`src/rtl/ara_runtime_monitor_pkg.sv`:
```
// Shared types and register layout for the Ara runtime monitor.
// State encoding is software-visible through STATUS[4:2].
package ara_runtime_monitor_pkg;

   typedef enum logic [2:0] {
      ST_IDLE     = 3'd0,
      ST_ARMED    = 3'd1,
      ST_COUNTING = 3'd2,
      ST_SNAPSHOT = 3'd3,
      ST_PAUSED   = 3'd4,
      ST_DONE     = 3'd5
   } state_e;

   localparam logic [7:0] REG_CTRL    = 8'h00;
   localparam logic [7:0] REG_STATUS  = 8'h08;
   localparam logic [7:0] REG_RUNTIME = 8'h10;
   localparam logic [7:0] REG_EVENT0  = 8'h18;

   localparam int CTRL_EN      = 0;
   localparam int CTRL_CLEAR   = 1;
   localparam int CTRL_ONESHOT = 2;

endpackage

```
`src/rtl/ara_sat_counter.sv`:
```
// Saturating up-counter: +1 on en, zero on clr (clr wins), sticks at all-ones.
// Updates every cycle; no backpressure.
module ara_sat_counter #(
   parameter int Width = 64
) (
   input  logic             clk_i,
   input  logic             rst_ni,
   input  logic             en,
   input  logic             clr,
   output logic [Width-1:0] q
);

   logic [Width-1:0] r_q;

   always_ff @(posedge clk_i or negedge rst_ni) begin
      if (!rst_ni) begin
         r_q <= '0;
      end else if (clr) begin
         r_q <= '0;
      end else if (en && (r_q != '1)) begin
         r_q <= r_q + Width'(1);
      end
   end

   assign q = r_q;

endmodule

```
`src/rtl/ara_runtime_monitor.sv`:
```
// Runtime/stall monitor: arms on EN, counts from first dispatch until Ara drains, then snapshots.
// Register port answers every request exactly one cycle later with registered data; never stalls.
module ara_runtime_monitor #(
   parameter int NrEvents       = 3,
   parameter int CntWidth       = 64,
   parameter int IdleHoldCycles = 2
) (
   input  logic                clk_i,
   input  logic                rst_ni,
   input  logic                acc_req_valid_i,
   input  logic                ara_idle_i,
   input  logic [NrEvents-1:0] event_i,
   input  logic                reg_req_valid_i,
   input  logic                reg_req_write_i,
   input  logic [7:0]          reg_req_addr_i,
   input  logic [63:0]         reg_req_wdata_i,
   output logic                reg_rsp_valid_o,
   output logic [63:0]         reg_rsp_rdata_o,
   output logic                reg_rsp_err_o,
   output logic                counting_o,
   output logic                snapshot_o
);

   import ara_runtime_monitor_pkg::*;

   state_e              r_state;
   state_e              w_state_nxt;
   logic                r_en;
   logic                r_oneshot;
   logic                r_snap_vld;
   logic                r_counting;
   logic                r_snapshot;
   logic [3:0]          r_quiet;
   logic                r_rsp_vld;
   logic                r_rsp_err;
   logic [63:0]         r_rsp_rdata;
   logic                w_cnt_en;
   logic                w_quiet_cond;
   logic                w_drained;
   logic                w_clear;
   logic                w_ctrl_wr;
   logic                w_rt_rd;
   logic                w_err;
   logic [63:0]         w_rdata;
   logic [CntWidth-1:0] w_rt_cnt;
   logic [CntWidth-1:0] r_rt_buf;
   logic [CntWidth-1:0] w_ev_cnt [NrEvents];
   logic [CntWidth-1:0] r_ev_buf [NrEvents];
   logic                w_unused;

   assign w_unused = ^reg_req_wdata_i[63:3];

   // Register decode; everything stays zero unless a request is present.
   always_comb begin
      w_rdata   = '0;
      w_err     = 1'b0;
      w_ctrl_wr = 1'b0;
      w_rt_rd   = 1'b0;
      if (reg_req_valid_i) begin
         case (reg_req_addr_i)
            REG_CTRL: begin
               w_ctrl_wr = reg_req_write_i;
               if (!reg_req_write_i) begin
                  w_rdata[CTRL_EN]      = r_en;
                  w_rdata[CTRL_ONESHOT] = r_oneshot;
               end
            end
            REG_STATUS: begin
               if (reg_req_write_i) w_err = 1'b1;
               else w_rdata = {59'd0, r_state, r_snap_vld, r_counting};
            end
            REG_RUNTIME: begin
               if (reg_req_write_i) begin
                  w_err = 1'b1;
               end else begin
                  w_rdata = 64'(r_rt_buf);
                  w_rt_rd = 1'b1;
               end
            end
            default: begin
               w_err = 1'b1;
               for (int i = 0; i < NrEvents; i++) begin
                  if (reg_req_addr_i == 8'(REG_EVENT0 + 8 * i)) begin
                     w_err = reg_req_write_i;
                     if (!reg_req_write_i) w_rdata = 64'(r_ev_buf[i]);
                  end
               end
            end
         endcase
      end
   end

   assign w_clear      = w_ctrl_wr & reg_req_wdata_i[CTRL_CLEAR];
   assign w_cnt_en     = (r_state == ST_COUNTING);
   assign w_quiet_cond = ara_idle_i & ~acc_req_valid_i;
   // Leave on the cycle the quiet run would reach the hold length; a CLEAR restarts the run.
   assign w_drained    = w_cnt_en & w_quiet_cond & ~w_clear &
                         ((r_quiet + 4'd1) == 4'(IdleHoldCycles));

   always_comb begin
      w_state_nxt = r_state;
      case (r_state)
         ST_IDLE: begin
            if (r_en) w_state_nxt = ST_ARMED;
         end
         ST_ARMED, ST_PAUSED: begin
            if (!r_en)                w_state_nxt = ST_IDLE;
            else if (acc_req_valid_i) w_state_nxt = ST_COUNTING;
         end
         ST_COUNTING: begin
            if (w_drained) w_state_nxt = ST_SNAPSHOT;
         end
         ST_SNAPSHOT: begin
            if (!r_en)          w_state_nxt = ST_IDLE;
            else if (r_oneshot) w_state_nxt = ST_DONE;
            else                w_state_nxt = ST_PAUSED;
         end
         ST_DONE: begin
            if (!r_en) w_state_nxt = ST_IDLE;
         end
         default: w_state_nxt = ST_IDLE;
      endcase
   end

   always_ff @(posedge clk_i or negedge rst_ni) begin
      if (!rst_ni) begin
         r_state    <= ST_IDLE;
         r_counting <= 1'b0;
         r_snapshot <= 1'b0;
      end else begin
         r_state    <= w_state_nxt;
         r_counting <= (w_state_nxt == ST_COUNTING);
         r_snapshot <= (w_state_nxt == ST_SNAPSHOT);
      end
   end

   always_ff @(posedge clk_i or negedge rst_ni) begin
      if (!rst_ni) begin
         r_quiet <= '0;
      end else if (w_cnt_en && w_quiet_cond && !w_clear) begin
         r_quiet <= r_quiet + 4'd1;
      end else begin
         r_quiet <= '0;
      end
   end

   always_ff @(posedge clk_i or negedge rst_ni) begin
      if (!rst_ni) begin
         r_en      <= 1'b0;
         r_oneshot <= 1'b0;
      end else if (w_ctrl_wr) begin
         r_en      <= reg_req_wdata_i[CTRL_EN];
         r_oneshot <= reg_req_wdata_i[CTRL_ONESHOT];
      end
   end

   // A fresh snapshot outranks a concurrent RUNTIME_BUF read, which still saw the old value.
   always_ff @(posedge clk_i or negedge rst_ni) begin
      if (!rst_ni) begin
         r_snap_vld <= 1'b0;
         r_rt_buf   <= '0;
         for (int i = 0; i < NrEvents; i++) r_ev_buf[i] <= '0;
      end else if (r_state == ST_SNAPSHOT) begin
         r_snap_vld <= 1'b1;
         r_rt_buf   <= w_rt_cnt;
         for (int i = 0; i < NrEvents; i++) r_ev_buf[i] <= w_ev_cnt[i];
      end else if (w_rt_rd) begin
         r_snap_vld <= 1'b0;
      end
   end

   always_ff @(posedge clk_i or negedge rst_ni) begin
      if (!rst_ni) begin
         r_rsp_vld   <= 1'b0;
         r_rsp_err   <= 1'b0;
         r_rsp_rdata <= '0;
      end else begin
         r_rsp_vld   <= reg_req_valid_i;
         r_rsp_err   <= w_err;
         r_rsp_rdata <= w_rdata;
      end
   end

   ara_sat_counter #(.Width(CntWidth)) u_rt_cnt (
      .clk_i (clk_i),
      .rst_ni(rst_ni),
      .en    (w_cnt_en),
      .clr   (w_clear),
      .q     (w_rt_cnt)
   );

   for (genvar g = 0; g < NrEvents; g++) begin : g_ev
      ara_sat_counter #(.Width(CntWidth)) u_ev_cnt (
         .clk_i (clk_i),
         .rst_ni(rst_ni),
         .en    (w_cnt_en & event_i[g]),
         .clr   (w_clear),
         .q     (w_ev_cnt[g])
      );
   end

   assign reg_rsp_valid_o = r_rsp_vld;
   assign reg_rsp_rdata_o = r_rsp_rdata;
   assign reg_rsp_err_o   = r_rsp_err;
   assign counting_o      = r_counting;
   assign snapshot_o      = r_snapshot;

endmodule

```
`config.mk`:
```
export PLATFORM = ihp-sg13g2
export DESIGN_NAME = ara_runtime_monitor
export DESIGN_NICKNAME = d
export VERILOG_FILES = /design/src/rtl/ara_runtime_monitor_pkg.sv /design/src/rtl/ara_sat_counter.sv /design/src/rtl/ara_runtime_monitor.sv
export SDC_FILE = /design/constraint.sdc
export NUM_CORES = 1
export LEC_CHECK = 0
export BUFFER_PORTS_ARGS = -buffer_cell sg13g2_buf_2
export CORE_MARGIN = 20
export CORE_UTILIZATION = 32
export CTS_CLUSTER_DIAMETER = 60
export DETAILED_ROUTE_END_ITERATION = 6
export PLACE_DENSITY = 0.49
export SYNTH_ARGS = -nofsm -noshare
export SYNTH_HDL_FRONTEND = slang
export SYNTH_SLANG_ARGS = --single-unit
```
`constraint.sdc`:
```
create_clock -name clk_i -period 2.34 [get_ports clk_i]
set_input_delay 0.468 -clock clk_i [delete_from_list [all_inputs] [get_ports clk_i]]
set_output_delay 0.468 -clock clk_i [all_outputs]
set_load 0.005 [all_outputs]
```
Yosys cells after proc, flatten, opt, wreduce, memory -nomap -nowiden
Cells that the tools add are included.
W data, S select, Z words.
{ "op_classes": {"n_reduce_logical": 16, "muxes": 45, "eq_ne": 17, "add_sub_neg": 5, "n_bitwise": 10} }
{ "ops": {"columns": ["cell", "count"], "rows": [
  ["$mux W64", 16],
  ["$add A64 B1 Y64 const B", 4],
  ["$ne A64 B64 Y1 const B", 4],
  ["$pmux W61 S3", 1],
  ["$mux W3", 6],
  ["$eq A8 B5 Y1 const B", 2],
  ["$eq A8 B6 Y1 const B", 2],
  ["$mux W1", 15],
  ["$pmux W3 S5", 1],
  ["$eq A3 B2 Y1 const B", 4],
  ["$reduce_bool A2 Y1", 5],
  ["$pmux W1 S3", 3],
  ["$and A1 B1 Y1", 8],
  ["$eq A8 B4 Y1 const B", 1],
  ["$logic_not A8 Y1", 1],
  ["$eq A3 B3 Y1 const B", 2],
  ["$logic_and A1 B1 Y1", 6],
  ["$mux W5", 1],
  ["$add A4 B1 Y4 const B", 1],
  ["$eq A4 B2 Y1 const B", 1],
  ["$mux W4", 1],
  ["$reduce_or A2 Y1", 2],
  ["$eq A3 B1 Y1 const B", 1],
  ["$logic_not A3 Y1", 1],
  ["3 further kinds", 4]
]} }
{ "totals": {"word_cells": 111, "inputBits": 81, "output_inout_bits": 68, "ff_bits": 590} }

Longest topological paths before layout
Gate-level depths: netlist (run 1).
{ "depth": {"word_depth": 10, "mapped_depth": 12, "depth_no_buf": 6} }

By module
Synthesis (run 1) repeated with hierarchy kept, for this count alone.
{ "unflattened": {"cells_unflattened": 2841, "area_unflattened_um2": 55853.9} }
{ "by_module_without_submodules": {"columns": ["module", "n_inst", "seq_area_each_um2", "cells_per_inst", "area_per_inst_um2"], "rows": [
  ["ara_runtime_monitor", 1, 16362.3, 999, 26255.6],
  ["ara_sat_counter at g_ev[0].u_ev_cnt ...", 3, 3135.3, 472, 7587.8],
  ["ara_sat_counter at u_rt_cnt", 1, 3135.3, 426, 6834.8]
]} }

Least setup slack after synthesis (run 1)
Ideal clock, no wire load.
{ "synth_path": {"kind": "input to register", "from": "in reg_req_addr_i[1]", "to": "reg g_ev[0].u_ev_cnt.r_q[41]", "arrival_ps": 1495, "n_path_buf": 4, "setup_slack_ps": 721, "required_time_ps": 2216, "cell_stages": 8, "setup_time_ps": 124, "path_cell_list": "or4_1 buf_1 nor4_1 and3_1 buf_2 buf_2 buf_1 nor2_1"} }
{ "synth_between": {"elab_chain_len": 5, "word_cells_on_any_way": 6, "classes_between": "mux: 3; bitwise: 1; reduce/logical: 2"} }
{ "synth_lines": {"columns": ["element", "line_no", "text"], "rows": [
  ["start, declared", "ara_runtime_monitor.sv:15", "input logic [7:0] reg_req_addr_i,"],
  ["$logic_not A8 Y1 (*)", "ara_runtime_monitor.sv:60", "case (reg_req_addr_i)"],
  ["$mux W1 (*)", "ara_runtime_monitor.sv:60", null],
  ["$mux W1 (*)", "ara_runtime_monitor.sv:59", "if (reg_req_valid_i) begin"],
  ["$and A1 B1 Y1 (*)", "ara_runtime_monitor.sv:93", "assign w_clear = w_ctrl_wr & reg_req_wdata_i[CTRL_CLEAR];"],
  ["$mux W64 or $reduce_bool A2 Y1 (tied branches)", null, null],
  ["end signal, assigned", "ara_sat_counter.sv:21", "r_q <= r_q + Width'(1);"],
  ["end, declared", "ara_sat_counter.sv:13", "logic [Width-1:0] r_q;"]
]} }
Every way passes the cells marked *; elsewhere a longest branch is shown, timed or not.
A chain may end at the register's enable or synchronous reset.

Worst setup path in the final report (run 1)
{ "layout_path": {"from": "reg u_rt_cnt.r_q[1], in the netlist u_rt_cnt.q[1]", "to": "reg u_rt_cnt.r_q[0], in the netlist u_rt_cnt.q[0]"} }
{ "layout_between": {"elab_chain_len": 3} }
{ "layout_lines": {"columns": ["element", "line_no", "text"], "rows": [
  ["start, declared", "ara_sat_counter.sv:13", null],
  ["start signal, assigned", "ara_sat_counter.sv:21", null],
  ["$ne A64 B64 Y1", "ara_sat_counter.sv:20", "end else if (en && (r_q != '1)) begin"],
  ["$logic_and A1 B1 Y1", "ara_sat_counter.sv:20", null],
  ["$reduce_bool A2 Y1 (no source line)", null, null]
]} }
No other way between the ends.

==> summary.md, run 1 <==
| Metric | Value |
|---|---|
| Vias | `around 21000` |
| Global-route wire length before repair | `between 150 and 200 mm` |
| Clock buffer count from CTS | `99` |
| Seq cells post-synth | `just under 600` |
| Worst rel slew slack | `between 80 and 90%` |
| Sequential share of power | `55.4%` |
| Comb power frac | `under 10%` |
| Max IR drop VDD | `between 8 and 9 mV` |
| Switching power | `between 4000 and 5000 uW` |
| DRC viols | `0` |
| Critical path origin | `u_rt_cnt.q[1]` |
| Initial antenna violation count | `2` |
| Post-synthesis cell area | `about 53000 sq um` |
| Die X | `about 450 microns` |
| Synthesized Nets | `roughly 2900` |
| Root Buffer | `buf_16` |
| Sequential fraction of the synthesis area | `54.34%` |
| # Post-CTS Setup Buffers | `0` |
| Power per cell area | `around 470 nW/um^2` |
| Initial core utilization | `between 30% and 40%` |
| Startpoint Class | `flip-flop` |
| Final hold vios | `0` |
| Wire per inst | `~35 microns` |
| DRT Wirelength | `~110 mm` |
| Final Wtd Congestion | `approximately 0.48` |
| Core box area | `about 160000 sq um` |
| Pint | `about 23000 uW` |
| Worst slew pin tran | `approximately 450 ps` |
| Failing checks | `max-fanout violations` |
| Commonest non-fill, non-tap cell in the layout | `dfrbpq_1` |
| Clock share of power | `roughly two fifths` |
| Clock latency on the worst-skew pair | `350 ps` |
| Total track usage | `between 6 and 7%` |
| Pleak | `6.993 uW` |
| GRT overflow | `0` |
| Post-route ant nets | `0` |
| FILL cells | `10256` |
| H-tree depth | `4` |
| Status | `complete, but fails checks` |
| Critical Path RT | `around 2600 ps` |
| Crit path max fanout | `8` |
| # rows | `107` |
| Final Setup Violations | `0` |
| DR iter-0 viols | `between 1000 and 1500` |
| Clock skew | `between 10 and 15 ps` |
| Die area | `~200000 sq um` |
| Cts repair resizes | `0` |
| Largest net degree at the start of global routing | `17` |
| CTS tree | `done` |
| PortBufs | `just under 90` |
| Worst hold path class | `input pin to flip-flop` |
| FF-to-FF Start | `u_rt_cnt.q[1]` |
| Final nets | `roughly 3100` |
| DP Cell Count | `2913` |
| Tap Count | `0` |
| Vias in the first global route | `around 22000` |
| FMAX | `around 490 MHz` |
| I/O pin count | `~150` |
| Setup TNS | `0 ps` |
| P&R area growth vs syn | `10.58%` |
| Synth Warn # | `1` |
| Final Slew Violations | `0` |
| Switch share | `approximately 17%` |
| Worst-path clk slew | `~20 ps` |
| Vias/cell | `just under 7` |
| CTS max path bufs | `3` |
| HP Start | `reg_req_valid_i` |
| Hold Buf Count CTS | `0` |
| Crit path DAT | `between 2000 and 2500 ps` |
| Max-fanout violation count | `1` |
| Pre-Repair DR Iteration Count | `5` |
| Post-synthesis cell type count | `37` |
| RSZ-0062 raised after global routing | `no` |
| Crit path kind | `flip-flop to flip-flop` |
| Mapped Cells | `roughly 2900` |
| Design Power | `between 20000 and 30000 uW` |
| Layout cell share with drive strength beyond 1 | `a little under a tenth` |
| Leading cell types in the layout, fill and taps excluded | `590 x dfrbpq_1, 314 x buf_1, 286 x mux2_1` |
| Fin crit period | `a little over 2000 ps` |
| DPL Wire Length | `84.06 mm` |
| Final worst path period share | `86.86%` |
| Fin cells | `3058` |
| Critical Path Sink Type | `flip-flop` |
| Avg Inst Size Synth | `roughly 19 sq um` |
| Die H | `around 450 microns` |
| Clock sink count | `590` |
| Synth Flop Type | `dfrbpq_1` |
| Max-cap violation count | `0` |
-- Yosys cell counts, types with 19 or more instances --
cell type	number	share of area [%]
nand3_1	107	1.8
buf_4	35	0.96
or3_1	35	0.84
nand2_1	190	2.6
a21oi_1	115	2.0
inv_1	63	0.64
nor3_1	66	1.1
xor2_1	102	2.8
buf_2	115	2.0
a22oi_1	65	1.3
o21ai_1	153	2.6
nand4_1	91	1.9
xnor2_1	81	2.2
and3_1	28	0.67
and2_1	62	1.1
or4_1	19	0.52
nor2_1	253	3.5
nor4_1	51	1.0
mux2_1	286	9.8
dfrbpq_1	590	54
and4_1	43	1.2
buf_1	235	3.2
-- area by class of cell --
| type | instances | area [sq um] | area share [%] |
|---|---|---|---|
| diodes | 2 | 10.89 | 0.01851 |
| clock buffers | 122 | 5403 | 9.186 |
| clock inverters | 21 | 136.1 | 0.2313 |
| inverters | 63 | 342.9 | 0.5830 |
| multi-input cells | 1804 | 20310 | 34.54 |
| flip-flops and latches | 590 | 28900 | 49.14 |
| repair buffers | 456 | 3710 | 6.308 |
-- worst max-delay path, stage by stage (launching register included) --
cell,delay (ps)
dfrbpq_1,250
nand4_1,320
or3_1,300
or4_1,320
o21ai_1,390
buf_8,190
xor2_1,110
nor2_1,40
-- metal layers --
layer | vias up | GRT usage (%) | wire length [microns]
Metal2 | 9666 | 16.33 | 55940
Metal5 | - | 0 | 13
Metal3 | 390 | 11.08 | 48150
Metal4 | 6 | 0.2912 | 2807
Metal1 | 10595 | - | -
-- power by group through the flow --
stage / sequential [uW] / combinational (uW) / clock, uW
after global placement: 15300 / 1460 / 0
after CTS: 15200 / 1500 / 10900
after global routing: 15300 / 1660 / 11300
after detailed placement: 15300 / 1500 / 0
final: 15200 / 1490 / 10800
after floorplan: 15000 / 1150 / 0
-- per-stage QoR --
step / utilization (%) / hold WS, ps / instance area (sq um) / worst slack (ps)
floorplan: - / 262.3 / 53190 / 721.3
global placement: 32.32 / 273.1 / 53270 / 255.5
detailed placement: 32.32 / 277.3 / 53270 / 224.2
CTS: 35.68 / 174.2 / 58810 / 309.2
global route: 35.68 / 157.4 / 58810 / 148.6
finish: 35.69 / 236.2 / 58820 / 307.5
-- state kept, by name, indices dropped and copies added, names as in the netlist --
name / count
counting_o: 1
r_oneshot: 1
reg_rsp_valid_o: 1
r_state: 3
g_ev.u_ev_cnt.q: 192
r_en: 1
snapshot_o: 1
r_rt_buf: 64
r_snap_vld: 1
r_ev_buf: 192
u_rt_cnt.q: 64
reg_rsp_rdata_o: 64
reg_rsp_err_o: 1
r_quiet: 4
-- logic make-up (layout without fill, tap and decap cells) --
logic type                after synthesis  in the layout  share of synthesized area (%)
AOI/OAI and AO/OA                     345            345                          6.207
buffers and inverters                 464            662                          7.477
xor gates and xnor gates              183            183                          4.994
muxes                                 287            287                          9.793
DFF                                   590            590                          54.34
other                                   0              2                              0
and+or+nand+nor                       989            989                          17.19
-- worst paths after layout --
kind	end	slack, ps	cells past startpoint
min in group asynchronous	r_rt_buf[6]	370	1
worst max-delay path	u_rt_cnt.q[0]	310	7
worst min register to register	r_rt_buf[25]	280	2
max in group asynchronous	r_ev_buf[60]	1160	5
worst max register to register	u_rt_cnt.q[0]	310	7
worst min-delay path	reg_rsp_valid_o	240	1
Note: power is estimated with default switching activity, not from simulation.
==> inputs of run 2 (changes only) <==
- CORE_ASPECT_RATIO: default -> 0.6
==> summary.md, run 2 (synthesis results as in run 1) <==
| Metric | Value |
|---|---|
| Status | `complete, but fails checks` |
| Failing checks | `max-fanout violations` |
| # Post-CTS Setup Buffers | `0 (unchanged)` |
| Max-fanout violation count | `1 (unchanged)` |
| FF-to-FF Start | `g_ev[2].u_ev_cnt.q[2]` |
| Total track usage | `7.315% (+0.52 points)` |
| Global-route wire length before repair | `171.6 mm (+7.2%)` |
| Worst-path clk slew | `20 ps (about the same)` |
| Vias in the first global route | `22503 (+4.6%)` |
| Final Setup Violations | `0 (unchanged)` |
| Tap Count | `0 (unchanged)` |
| R2r setup slk | `200 ps (-110 ps)` |
| Clock skew | `16.91 ps (+3.046 ps)` |
| Critical Path Sink Type | `flip-flop` |
| Leading cell types in the layout, fill and taps excluded | `590 x dfrbpq_1, 335 x buf_1, 286 x mux2_1` |
| Commonest non-fill, non-tap cell in the layout | `dfrbpq_1` |
| Largest net degree at the start of global routing | `17 (unchanged)` |
| Hold Buf Count CTS | `0 (unchanged)` |
| Power per cell area | `445.7 nW/um^2 (-4.5%)` |
| Final nets | `3128 (+1.1%)` |
| Startpoint Class | `flip-flop` |
| Diodes inserted | `0 (-2)` |
| Max-cap violation count | `0 (unchanged)` |
| Hold depth | `1 (unchanged)` |
| Wire per inst | `37.94 microns (+8.5%)` |
| Metal4 WL | `1.164 mm (-59%)` |
| Clock buffer count from CTS | `92 (-7.1%)` |
| Critical path origin | `g_ev[2].u_ev_cnt.q[2]` |
| Crit path max fanout | `8 (unchanged)` |
| # rows | `82 (-23%)` |
| Core box area | `163100 sq um (-1.1%)` |
| Finished Cell Area | `58290 sq um (-0.89%)` |
| Cts repair resizes | `0 (unchanged)` |
| Worst R2R End | `g_ev[2].u_ev_cnt.q[42]` |
| Initial antenna violation count | `0 (-2)` |
| RSZ-0062 raised after global routing | `no` |
| Max IR drop VDD | `9.941 mV (+13%)` |
| GRT overflow | `0 (unchanged)` |
| I/O pin count | `149 (unchanged)` |
| Worst rel slew slack | `80.18% (-1.9 points)` |
| Layout cell share with drive strength beyond 1 | `9.067% (-0.49 points)` |
| CTS max path bufs | `3 (unchanged)` |
| Fin cells | `3055 (-0.098%)` |
| Worst hold path class | `input pin to flip-flop` |
| Clock latency on the worst-skew pair | `340 ps (about the same)` |
| Hold Slack | `244.9 ps (+8.678 ps)` |
| Die area | `201500 sq um (+0.53%)` |
| Die H | `355.8 microns (-21%)` |
| H-tree depth | `4 (unchanged)` |
| Pre-Repair DR Iteration Count | `5 (unchanged)` |
| Die X | `566.4 microns (+27%)` |
| Crit path kind | `flip-flop to flip-flop` |
| Vias | `20803 (+0.71%)` |
| Post-route ant nets | `0 (unchanged)` |
| R2R depth | `8 (+1)` |
| Root Buffer | `buf_16` |
| PortBufs | `87 (unchanged)` |
| Vias/cell | `6.809 (+0.81%)` |
| DP Cell Count | `2953 (+1.4%)` |
| Final hold vios | `0 (unchanged)` |
| Initial core utilization | `32.62% (+0.35 points)` |
| FMAX | `467.7 MHz (-4.9%)` |
| Layout Utilization | `35.75% (+0.063 points)` |
| HP Start | `reg_req_valid_i` |
| WL Metal2 | `50.11 mm (-10%)` |
| Final Wtd Congestion | `0.4863 (+0.48%)` |
| P&R area growth vs syn | `9.588%` |
| Critical Path RT | `2550 ps (-20 ps)` |
| CTS tree | `done` |
| Dpl cell area | `53830 sq um (+1.0%)` |
| Clock sink count | `590 (unchanged)` |
| Worst-case hold path end point | `reg_rsp_valid_o` |
| Fin crit period | `2138 ps (+105.5 ps)` |
| WL Metal3 | `64.61 mm (+34%)` |
| DPL Wire Length | `91.53 mm (+8.9%)` |
| Final Slew Violations | `0 (unchanged)` |
| DRC viols | `0 (unchanged)` |
| Pleak | `6.907 uW (-1.2%)` |
| Final worst path period share | `91.37% (+4.5 points)` |
| Crit path DAT | `2350 ps (+90 ps)` |
| Worst slew pin tran | `496.9 ps (+47.10 ps)` |
| DRT Wirelength | `115.9 mm (+8.4%)` |
| Setup TNS | `0 ps (unchanged)` |
| DR iter-0 viols | `902 (-21%)` |
run 2: cell type report:
type	instances	area, sq um
clock inverters	4	21.77
fillers	10115	104800
inverters	63	342.9
clock buffers	98	4445
repair buffers	496	4267
multi-input cells	1804	20310
flip-flops and latches	590	28900
run 2: critical path, stage by stage (launching register included):
cell and delay (ps):
dfrbpq_1 250, nand4_1 320, nor2_1 340, buf_2 200, and4_1 320, buf_1 220
nand4_1 170, xor2_1 130, nor2_1 60
run 2: how the worst max path moves through the flow:
| stage | end | slack [ps] |
|---|---|---|
| after floorplan | g_ev[0].u_ev_cnt.q[41] | 720 |
| after global placement | reg_rsp_rdata_o[45] | 260 |
| after detailed placement | reg_rsp_rdata_o[45] | 240 |
| after CTS | u_rt_cnt.q[24] | 200 |
| after global routing | u_rt_cnt.q[60] | 10 |
| final | g_ev[2].u_ev_cnt.q[42] | 200 |
run 2: per-layer routing:
metal / share of wire [%] / vias up / global-route usage (%)
Metal4: 1.0 / 6 / 0.006146
Metal2: 43 / 9954 / 14.22
Metal1: - / 10576 / -
Metal5: 0.016 / - / 0
Metal3: 56 / 267 / 14.87
run 2: power breakdown:
part	internal (uW)	switching, uW
combinational	667	871
sequential	14700	468
clock	6080	3170
run 2: metrics by stage:
stage	setup slack, ps	total power (uW)
after detailed placement	238.0	16820
after floorplan	721.3	16180
after global routing	13.74	26640
after global placement	260.4	16740
final	202.0	25980
after CTS	195.5	26050
==> inputs of run 3 (changes only) <==
- CAP_MARGIN: default -> 20
- CTS_BUF_LIST: default -> sg13g2_buf_8
==> summary.md, run 3 (synthesis results as in run 1) <==
| Metric | Value |
|---|---|
| Status | `complete, but fails checks` |
| Failing checks | `max-fanout violations` |
| CTS max path bufs | `3 (unchanged)` |
| Max-cap violation count | `0 (unchanged)` |
| Pre-Repair DR Iteration Count | `5 (unchanged)` |
| Worst hold path class | `input pin to flip-flop` |
| I/O pin count | `149 (unchanged)` |
| DRC viols | `0 (unchanged)` |
| FMAX | `466.4 MHz (-0.29%)` |
| Power per cell area | `398.7 nW/um^2 (-11%)` |
| Wire per inst | `37.87 microns (-0.17%)` |
| # Post-CTS Setup Buffers | `0 (unchanged)` |
| Max IR drop VDD | `7.526 mV (-24%)` |
| Critical Path Sink Type | `flip-flop` |
| Clock skew | `17.24 ps (+0.3313 ps)` |
| CTS tree | `done` |
| Crit path DAT | `2400 ps (+50 ps)` |
| FILL cells | `10293 (+1.8%)` |
| Initial core utilization | `32.62% (unchanged)` |
| Multi-input logic area | `20310 sq um (unchanged)` |
| Vias in the first global route | `22482 (-0.093%)` |
| Commonest non-fill, non-tap cell in the layout | `dfrbpq_1` |
| Worst slew pin tran | `505.2 ps (+8.271 ps)` |
| Max incr delay on CP | `340 ps (about the same)` |
| Final Wtd Congestion | `0.4863 (unchanged)` |
| Max-fanout violation count | `1 (unchanged)` |
| Vias/cell | `6.803 (about the same)` |
| Tap Count | `0 (unchanged)` |
| DR iter-0 viols | `880 (-2.4%)` |
| Slowest-stage cell, CP | `nand4_1` |
| P&R area growth vs syn | `5.567%` |
| Global-route wire length before repair | `171.4 mm (about the same)` |
| Final Slew Violations | `0 (unchanged)` |
| RSZ-0062 raised after global routing | `no` |
| Hold Slack | `204.8 ps (-40.12 ps)` |
| Layout cell share with drive strength beyond 1 | `9.067% (unchanged)` |
| Vias | `20783 (-0.096%)` |
| # rows | `82 (unchanged)` |
| Initial antenna violation count | `0 (unchanged)` |
| Die X | `566.4 microns (unchanged)` |
| Hold Buf Count CTS | `0 (unchanged)` |
| Core box area | `163100 sq um (unchanged)` |
| DP Cell Count | `2953 (unchanged)` |
| Clock buffer count from CTS | `92 (unchanged)` |
| PortBufs | `87 (unchanged)` |
| H-tree depth | `4 (unchanged)` |
| Post-route ant nets | `0 (unchanged)` |
| Cts repair resizes | `0 (unchanged)` |
| Final nets | `3128 (unchanged)` |
| Fin cells | `3055 (unchanged)` |
| Diodes inserted | `0 (unchanged)` |
| Crit path max fanout | `7 (-1)` |
| Dpl cell area | `53830 sq um (unchanged)` |
| Leading cell types in the layout, fill and taps excluded | `590 x dfrbpq_1, 335 x buf_1, 286 x mux2_1` |
| Critical Path RT | `2590 ps (+40 ps)` |
| Total track usage | `7.306% (-0.0092 points)` |
| Worst-path clk slew | `30 ps (about the same)` |
| Root Buffer | `buf_8` |
| Clock latency on the worst-skew pair | `380 ps (+40 ps)` |
| DRT Wirelength | `115.7 mm (-0.17%)` |
| DPL Wire Length | `91.53 mm (unchanged)` |
| Die H | `355.8 microns (unchanged)` |
| GRT overflow | `0 (unchanged)` |
| Final hold vios | `0 (unchanged)` |
| Worst rel slew slack | `79.85% (-0.33 points)` |
| Final Setup Violations | `0 (unchanged)` |
| Setup TNS | `0 ps (unchanged)` |
| Clock sink count | `590 (unchanged)` |
| Startpoint Class | `flip-flop` |
| Top cell by count, worst path | `nand4_1` |
| Pleak | `6.969 uW (+0.90%)` |
| Die area | `201500 sq um (unchanged)` |
| Finished Cell Area | `56160 sq um (-3.7%)` |
| Sequential Area | `28900 sq um (unchanged)` |
| Fin crit period | `2144 ps (+6.314 ps)` |
| Design Power | `22390 uW (-14%)` |
| Largest net degree at the start of global routing | `17 (unchanged)` |
| Final worst path period share | `91.64% (+0.27 points)` |
| Crit-path cells | `nand4_1 > nor3_1 > nand4_1 > buf_2 > buf_1 > nor4_1 > xnor2_1 > nor2_1` |
| Crit path kind | `flip-flop to flip-flop` |
## run 3: stage by stage
stage | setup slack (ps) | util [%]
final | 195.7 | 34.44
after global routing | 41.40 | 34.44
after CTS | 239.1 | 34.44
after detailed placement | 238.0 | 33.01
after global placement | 260.4 | 33.00
after floorplan | 721.3 | -
## run 3: path summary, 6_finish.rpt
path,startpoint,endpoint,slack [ps],depth (start not counted)
max,u_rt_cnt.q[1],u_rt_cnt.q[37],200,8
min in group asynchronous,rst_ni,g_ev[2].u_ev_cnt.q[37],390,1
max in group asynchronous,rst_ni,g_ev[2].u_ev_cnt.q[60],790,6
max reg2reg,u_rt_cnt.q[1],u_rt_cnt.q[37],200,8
min reg2reg,r_ev_buf[58],r_ev_buf[58],280,2
min,reg_req_valid_i,reg_rsp_valid_o,200,1
## run 3: layer usage
layer | track usage [%] | vias to the layer above | wire length (microns)
Metal5 | 0 | - | 39
Metal4 | 0.006146 | 8 | 1123
Metal3 | 14.87 | 252 | 64470
Metal2 | 14.18 | 9938 | 50070
Metal1 | - | 10585 | -
## run 3: worst max-delay path, delay by kind of cell, from the launching register on
family        cells  cell delay [ps]
buf+inv           2              420
simple gates      5             1200
flops             1              260
xor+xnor          1              130
## run 3: report_power, final
group	internal, uW	switching [uW]
logic	667	870
clock network	3060	2630
registers	14700	469
## run 3: layout make-up
| cell class | instances | area share (%) |
|---|---|---|
| multi-input cells | 1804 | 36.17 |
| clock buffers | 97 | 4.074 |
| flip-flops and latches | 590 | 51.47 |
| clock inverters | 5 | 0.07108 |
| repair buffers | 496 | 7.599 |
| inverters | 63 | 0.6107 |
